## config.mk

```make
export PLATFORM = asap7
export DESIGN_NAME = led_fade_ctrl
export DESIGN_NICKNAME = d
export VERILOG_FILES = /design/src/rtl/led_fade_pkg.sv /design/src/rtl/led_fade_ctrl_sw_debounce.sv /design/src/rtl/led_fade_ctrl.sv
export SDC_FILE = /design/constraint.sdc
export NUM_CORES = 1
export LEC_CHECK = 0
export BUFFER_PORTS_ARGS = -buffer_cell BUFx2_ASAP7_75t_R
export CAP_MARGIN = 10
export CORE_ASPECT_RATIO = 1.25
export CORE_MARGIN = 1
export CORE_UTILIZATION = 54
export CORNER = BC
export CTS_CLUSTER_DIAMETER = 25
export CTS_CLUSTER_SIZE = 16
export DETAILED_ROUTE_END_ITERATION = 10
export PLACE_DENSITY = 0.72
export SYNTH_ARGS = -nofsm -noshare
export SYNTH_HDL_FRONTEND = slang
export SYNTH_SLANG_ARGS = --single-unit
```

## constraint.sdc

```tcl
# times in ps, capacitances in fF
create_clock -name clk -period 490 [get_ports clk]
set_clock_uncertainty 10 [all_clocks]
set_input_delay 73.5 -clock clk [delete_from_list [all_inputs] [get_ports clk]]
set_output_delay 73.5 -clock clk [all_outputs]
set_load 1 [all_outputs]
```

## src/rtl/led_fade_pkg.sv

```systemverilog
// -----------------------------------------------------------------------------
// led_fade_pkg
// Shared constants for the LED breathe sequencer: phase encodings, phase
// width, default timing constants and a counter-width helper.
// -----------------------------------------------------------------------------
package led_fade_pkg;

    localparam int PHASE_W = 3;

    localparam logic [PHASE_W-1:0] ST_IDLE    = 3'd0;
    localparam logic [PHASE_W-1:0] ST_RISE    = 3'd1;
    localparam logic [PHASE_W-1:0] ST_HOLD_HI = 3'd2;
    localparam logic [PHASE_W-1:0] ST_FALL    = 3'd3;
    localparam logic [PHASE_W-1:0] ST_HOLD_LO = 3'd4;

    localparam int DEF_TICK_DIV        = 300000;
    localparam int DEF_HOLD_TICKS      = 64;
    localparam int DEF_DEBOUNCE_CYCLES = 65536;

    // Bits needed to count 0..n-1, never less than one bit.
    function automatic int cnt_width(input int n);
        return (n > 1) ? $clog2(n) : 1;
    endfunction

endpackage

```

## src/rtl/led_fade_ctrl_sw_debounce.sv

```systemverilog
// -----------------------------------------------------------------------------
// sw_debounce
// Brings one raw board switch into the clk domain through a 2-flop
// synchronizer. When SW_DEBOUNCE_EN is defined, a synchronized value is only
// accepted after DEBOUNCE_CYCLES consecutive cycles at that value; otherwise
// DEBOUNCE_CYCLES is ignored.
// Ports:
//   i_clk   system clock
//   i_rst   asynchronous active-high reset
//   i_sw    raw switch input
//   o_sw    synchronized (and optionally debounced) switch value, registered
// -----------------------------------------------------------------------------
module sw_debounce
    import led_fade_pkg::*;
#(
    parameter int DEBOUNCE_CYCLES = DEF_DEBOUNCE_CYCLES
) (
    input  logic i_clk,
    input  logic i_rst,
    input  logic i_sw,
    output logic o_sw
);

    logic r_meta;
    logic r_sync;

    // two-flop synchronizer for the asynchronous switch
    always_ff @(posedge i_clk or posedge i_rst) begin
        if (i_rst) begin
            r_meta <= 1'b0;
            r_sync <= 1'b0;
        end else begin
            r_meta <= i_sw;
            r_sync <= r_meta;
        end
    end

`ifdef SW_DEBOUNCE_EN
    localparam int CW = cnt_width(DEBOUNCE_CYCLES);

    logic [CW-1:0] r_cnt;
    logic          r_stable;

    // accept a new value once it has differed from the accepted one for
    // DEBOUNCE_CYCLES consecutive cycles; any return to the old value restarts
    always_ff @(posedge i_clk or posedge i_rst) begin
        if (i_rst) begin
            r_cnt    <= '0;
            r_stable <= 1'b0;
        end else if (r_sync == r_stable) begin
            r_cnt    <= '0;
        end else if (r_cnt == CW'(DEBOUNCE_CYCLES - 1)) begin
            r_cnt    <= '0;
            r_stable <= r_sync;
        end else begin
            r_cnt    <= r_cnt + 1'b1;
        end
    end

    assign o_sw = r_stable;
`else
    assign o_sw = r_sync;
`endif

endmodule

```

## src/rtl/led_fade_ctrl.sv

```systemverilog
// -----------------------------------------------------------------------------
// led_fade_ctrl
// Breathe-profile sequencer feeding the PWM LED driver level input:
// ramp up, hold at full, ramp down, hold at off. Started/stopped by sw_run;
// sw_mode selects continuous (0) or single-shot (1) operation.
// Optional build macro: SW_DEBOUNCE_EN adds a switch debounce filter.
// Ports:
//   clk      system clock
//   reset    asynchronous active-high reset
//   sw_run   raw switch, 1 = run profile
//   sw_mode  raw switch, 0 = continuous, 1 = single-shot
//   level    PWM level (registered)
//   tick     one-cycle pulse per level step (registered)
//   busy     high whenever not IDLE (registered)
//   phase    current state encoding (registered)
// -----------------------------------------------------------------------------
module led_fade_ctrl
    import led_fade_pkg::*;
#(
    parameter int WIDTH           = 8,
    parameter int TICK_DIV        = DEF_TICK_DIV,
    parameter int HOLD_TICKS      = DEF_HOLD_TICKS,
    parameter int DEBOUNCE_CYCLES = DEF_DEBOUNCE_CYCLES
) (
    input  logic               clk,
    input  logic               reset,
    input  logic               sw_run,
    input  logic               sw_mode,
    output logic [WIDTH-1:0]   level,
    output logic               tick,
    output logic               busy,
    output logic [PHASE_W-1:0] phase
);

    localparam int PW = cnt_width(TICK_DIV);
    localparam int HW = cnt_width(HOLD_TICKS);
    localparam logic [WIDTH-1:0] LVL_MAX = '1;

    logic               w_run_s;
    logic               w_mode_s;
    logic [PHASE_W-1:0] r_state;
    logic [WIDTH-1:0]   r_level;
    logic [PW-1:0]      r_presc;
    logic               r_tick;
    logic [HW-1:0]      r_hold;
    logic               r_armed;
    logic               r_busy;
    logic [PHASE_W-1:0] w_state_nxt;
    logic [WIDTH-1:0]   w_level_nxt;
    logic [HW-1:0]      w_hold_nxt;
    logic               w_armed_nxt;
    logic               w_hold_done;

    sw_debounce #(.DEBOUNCE_CYCLES(DEBOUNCE_CYCLES)) u_sw_run (
        .i_clk (clk),
        .i_rst (reset),
        .i_sw  (sw_run),
        .o_sw  (w_run_s)
    );

    sw_debounce #(.DEBOUNCE_CYCLES(DEBOUNCE_CYCLES)) u_sw_mode (
        .i_clk (clk),
        .i_rst (reset),
        .i_sw  (sw_mode),
        .o_sw  (w_mode_s)
    );

    // step prescaler: free-runs outside IDLE, tick follows the terminal count
    always_ff @(posedge clk or posedge reset) begin
        if (reset) begin
            r_presc <= '0;
            r_tick  <= 1'b0;
        end else if (r_state == ST_IDLE) begin
            r_presc <= '0;
            r_tick  <= 1'b0;
        end else if (r_presc == PW'(TICK_DIV - 1)) begin
            r_presc <= '0;
            r_tick  <= 1'b1;
        end else begin
            r_presc <= r_presc + 1'b1;
            r_tick  <= 1'b0;
        end
    end

    // hold exit: with no hold configured a hold state lasts one cycle, tick or not
    always_comb begin
        w_hold_done = 1'b0;
        if (HOLD_TICKS == 0) begin
            w_hold_done = 1'b1;
        end else begin
            w_hold_done = r_tick && (r_hold == HW'(HOLD_TICKS - 1));
        end
    end

    // next-state, level and hold-count logic
    always_comb begin
        w_state_nxt = r_state;
        w_level_nxt = r_level;
        w_hold_nxt  = r_hold;
        case (r_state)
            ST_IDLE: begin
                w_level_nxt = '0;
                w_hold_nxt  = '0;
                if (w_run_s && r_armed) begin
                    w_state_nxt = ST_RISE;
                end else begin
                    w_state_nxt = ST_IDLE;
                end
            end
            ST_RISE: begin
                // a dropped run switch fades out from the current level
                if (!w_run_s) begin
                    w_state_nxt = ST_FALL;
                end else if (r_tick && (r_level == LVL_MAX)) begin
                    w_state_nxt = ST_HOLD_HI;
                end else if (r_tick) begin
                    w_level_nxt = r_level + 1'b1;
                end else begin
                    w_state_nxt = ST_RISE;
                end
            end
            ST_HOLD_HI: begin
                if (!w_run_s || w_hold_done) begin
                    w_state_nxt = ST_FALL;
                    w_hold_nxt  = '0;
                end else if (r_tick) begin
                    w_hold_nxt  = r_hold + 1'b1;
                end else begin
                    w_hold_nxt  = r_hold;
                end
            end
            ST_FALL: begin
                if (r_tick && (r_level == '0)) begin
                    w_state_nxt = ST_HOLD_LO;
                end else if (r_tick) begin
                    w_level_nxt = r_level - 1'b1;
                end else begin
                    w_state_nxt = ST_FALL;
                end
            end
            ST_HOLD_LO: begin
                if (w_hold_done) begin
                    w_hold_nxt = '0;
                    if (w_run_s && !w_mode_s) begin
                        w_state_nxt = ST_RISE;
                    end else begin
                        w_state_nxt = ST_IDLE;
                    end
                end else if (r_tick) begin
                    w_hold_nxt = r_hold + 1'b1;
                end else begin
                    w_hold_nxt = r_hold;
                end
            end
            default: begin
                w_state_nxt = ST_IDLE;
                w_level_nxt = '0;
                w_hold_nxt  = '0;
            end
        endcase
    end

    // re-arming: run low always re-arms; a single-shot profile disarms on exit
    always_comb begin
        w_armed_nxt = r_armed;
        if (!w_run_s) begin
            w_armed_nxt = 1'b1;
        end else if ((r_state == ST_HOLD_LO) && w_hold_done && w_mode_s) begin
            w_armed_nxt = 1'b0;
        end else begin
            w_armed_nxt = r_armed;
        end
    end

    // sequencer registers; busy is taken from the next state so it moves with phase
    always_ff @(posedge clk or posedge reset) begin
        if (reset) begin
            r_state <= ST_IDLE;
            r_level <= '0;
            r_hold  <= '0;
            r_armed <= 1'b1;
            r_busy  <= 1'b0;
        end else begin
            r_state <= w_state_nxt;
            r_level <= w_level_nxt;
            r_hold  <= w_hold_nxt;
            r_armed <= w_armed_nxt;
            r_busy  <= (w_state_nxt != ST_IDLE);
        end
    end

    assign level = r_level;
    assign tick  = r_tick;
    assign busy  = r_busy;
    assign phase = r_state;

endmodule

```

==> run_results.csv <==
group,metric,value,unit
power,irDropWorstVdd,2.60,mV
grt,track_usage,7.60,%
critical_path,cp_max_fo,11,
die,chipHeight,11.1,µm
die,io_pins,17,
clock_network,cts_made_buffers,5,
synth,seq_area_frac_synth,45.2,%
grt,grt_overflow,0,
sta,finalSetupViolations,0,
clock_network,clock-sinks,43,
die,row_count,33,
finish,nets,305,
sta,hold_violations,0,
clock_network,cts.hold.buffers_added,0,
detailed_routing,drt-m2-wl,218,µm
detailed_routing,drt-vias-per-instance,6.81,
synth,synth.ff_latch_count,43,
sta,finalSetupTns,0,ps
synth,synth_simple_gate_area_share,29.5,%
power,power_frac_comb,49.3,%
placed_design,dpl.hpwl,464,µm
critical_path,crit_type,"reg -> reg",
detailed_routing,m4WireLength,47,µm
power,power_switching,0.000185,W
sta,fin_crit,310,ps
detailed_routing,drc,0,
detailed_routing,drtAntennaViolNets,0,
clock_network,ctsResizeCount,0,
die,core,64.5,µm²
critical_path,cp_data_arrival_time,328,ps
synth,synthCells,245,
finish,final.fill_count,372,
sta,worst_slew_pin_slew,151,ps
clock_network,root_buffer,"BUFx2",
sta,drv_slew,0,
clock_network,htree_levels,2,
critical_path,r2r_cells,9,
clock_network,clk_pin_slew_worst_paths,32,ps
clock_network,cts_setup_buffers,0,
detailed_routing,drt-pass1-iter-count,4,
synth,yosysUniqueCellTypes,35,
clock_network,ctsLongestPathBuffers,2,
power,swShare,42.5,%
worst_hold_path,holdPathStages,1,
finish,drive_gt1_share,24.6,%
critical_path,start_kind,"register",
power,leakage,18.7,nW
die,initial_core_util,56.0,%
finish,n_antenna_cell,0,
detailed_routing,wl_m3,336,µm
synth,synth.avg_cell_area,0.147,µm²
synth,syn-cell-area,36.1,µm²
power,power.density,10600,nW/µm²
sta,rsz0062_at_grt,"false",
synth,synth_compound_area_share,14.9,%
clock_network,worstSkewPairLatency,41,ps
power,seqPwrFrac,33.1,%
worst_hold_path,hold_class,"reg -> reg",
detailed_routing,post_drt_wl_per_cell,1.70,µm
grt,grt_start_max_net_pins,25,
power,intPower,0.000250,W
sta,hold_slack,17.9,ps
critical_path,worstSetupEndpointType,"register",
grt,grt_pass1_vias,2270,
sta,max_freq,3.23,GHz
detailed_routing,first_iter_violations,46,
placed_design,io_buffers,16,
sta,period_share,63.2,%
synth,synth_comb_area_leader,"simple AND/OR/NAND/NOR gates",
power,power_frac_clock,17.6,%
finish,final_util,63.7,%
finish,finish.instance_area,41.1,µm²
job,maxCapViolations,0,
placed_design,placed_area,40.3,µm²
synth,yosys.area_share.adder,0.565,%
finish,syn_to_final_growth,13.8,%
synth,synth-xor-area-share,4.48,%
die,die-area,104,µm²
clock_network,cts_tree,"done",
sta,max-slew-margin-rel,52.7,%
detailed_routing,wl,624,µm
outcome,outcome,"finished clean",
placed_design,globalplace.congestion,0.572,
detailed_routing,vias,2500,
grt,grt_pass1_wl,1040,µm
critical_path,cp.required,509,ps
die,die_w,9.31,µm
synth,yosysWarnings,1,
==> per-layer routing <==
metal  track usage, %  share of wire, %
M4               1.89               7.5
M5               2.70               3.2
M7                  0                 0
M3               16.7                54
M2               15.6                35
M6                  0                 0
==> cells in the mapped netlist <==
library cell	count	area [µm²]
AND3x1	22	1.92
OA211x2	2	0.233
AO31x2	1	0.233
AOI211x1	4	0.700
AND5x1	3	0.350
OR5x1	4	0.467
NAND2x1	16	1.40
NOR2x1	4	0.350
OA31x2	1	0.219
OR2x2	8	0.700
OA21x2	6	0.612
OR4x1	12	1.22
AO221x1	4	0.583
FAx1	1	0.204
XNOR2x1	1	0.175
OAI21x1	11	1.28
OR3x4	2	0.262
BUFx2	11	0.802
OR5x2	2	0.262
AO21x1	9	0.787
XOR2x2	6	0.962
OR3x1	11	0.962
AOI21x1	2	0.233
INVx1	25	1.09
AND3x2	1	0.102
OR4x2	1	0.117
NOR3x1	5	0.802
XNOR2x2	3	0.481
AND2x2	15	1.31
AND4x1	3	0.306
TIEHIx1	1	0.0437
DFFASRHQNx1	43	16.3
OR2x4	1	0.117
AO32x1	2	0.233
AO22x1	2	0.262
==> final cells by class <==
| type | instances | area, µm² | area share (%) |
|---|---|---|---|
| inverter | 25 | 1.09 | 2.66 |
| clock inverter | 1 | 0.0875 | 0.213 |
| timing repair buffer | 17 | 1.25 | 3.05 |
| multi-input combinational | 165 | 17.9 | 43.5 |
| tie | 43 | 1.88 | 4.58 |
| sequential | 43 | 16.3 | 39.7 |
| clock buffer | 7 | 0.671 | 1.63 |
| tap | 66 | 1.92 | 4.69 |
==> through the flow <==
step           total power (W)  instances  worst slack, ps
5_1_grt               0.000449        367              171
4_1_cts               0.000435        367              181
6_report              0.000435        367              180
2_1_floorplan         0.000340        287              244
3_3_place_gp          0.000359        359              190
3_5_place_dp          0.000360        359              185
==> power groups by stage <==
stage                     clock network [W]  logic (W)  registers (W)
after floorplan                           0   0.000212       0.000128
after global placement                    0   0.000212       0.000147
after detailed placement                  0   0.000213       0.000147
after CTS                         0.0000772   0.000214       0.000144
after global routing              0.0000808   0.000222       0.000146
final                             0.0000767   0.000214       0.000144
==> worst max-delay path, cell delays in order (launching register included) <==
cell	delay [ps]
DFFASRHQNx1	76
INVx1	43
AND3x1	35
INVx1	12
FAx1	30
OR2x2	24
OR4x1	13
OA21x2	16
XNOR2x2	21
AO31x2	15
==> layout by cell type (no fill, tap or decap), drive strengths merged, types with 2 or more instances in the layout <==
cell type and count:
OA21 6, XNOR2 4, AO221 4, NAND2 16, TIEHI 43, AND5 3, OR3 13, AO22 2
OAI21 11, DFFASRHQN 43, OA211 2, BUF 24, XOR2 6, AOI211 4, AND4 3, AOI21 2
INV 26, OR5 6, AO21 9, NOR3 5, AO32 2, NOR2 4, OR2 9, AND3 23
OR4 13, AND2 15
==> worst paths after layout <==
kind                            startpoint       endpoint  slack (ps)
setup / recovery                  phase[0]       level[4]         180
hold / removal             u_sw_run.r_meta  u_sw_run.o_sw          18
setup reg to reg                  phase[0]       level[4]         180
hold reg to reg            u_sw_run.r_meta  u_sw_run.o_sw          18
max in group asynchronous            reset        r_armed         322
min in group asynchronous            reset      r_hold[0]          57
==> cell families (layout without fill, tap and decap cells) <==
logic type,count (synthesis),after routing
AND/OR/NAND/NOR,110,110
AO/OA/AOI/OAI,44,44
flip-flops,43,43
buffers and inverters,36,50
XOR/XNOR,10,10
adder cells (fa/ha/maj),1,1
other,1,43
==> sequential cells by signal, summed over array words and instances, names as in the netlist <==
register / cells
u_sw_mode.o_sw: 1
r_presc: 19
level: 8
u_sw_run.r_meta: 1
r_hold: 6
tick: 1
u_sw_run.o_sw: 1
u_sw_mode.r_meta: 1
phase: 3
r_armed: 1
busy: 1
No activity file was read; power rests on OpenSTA's default activity.
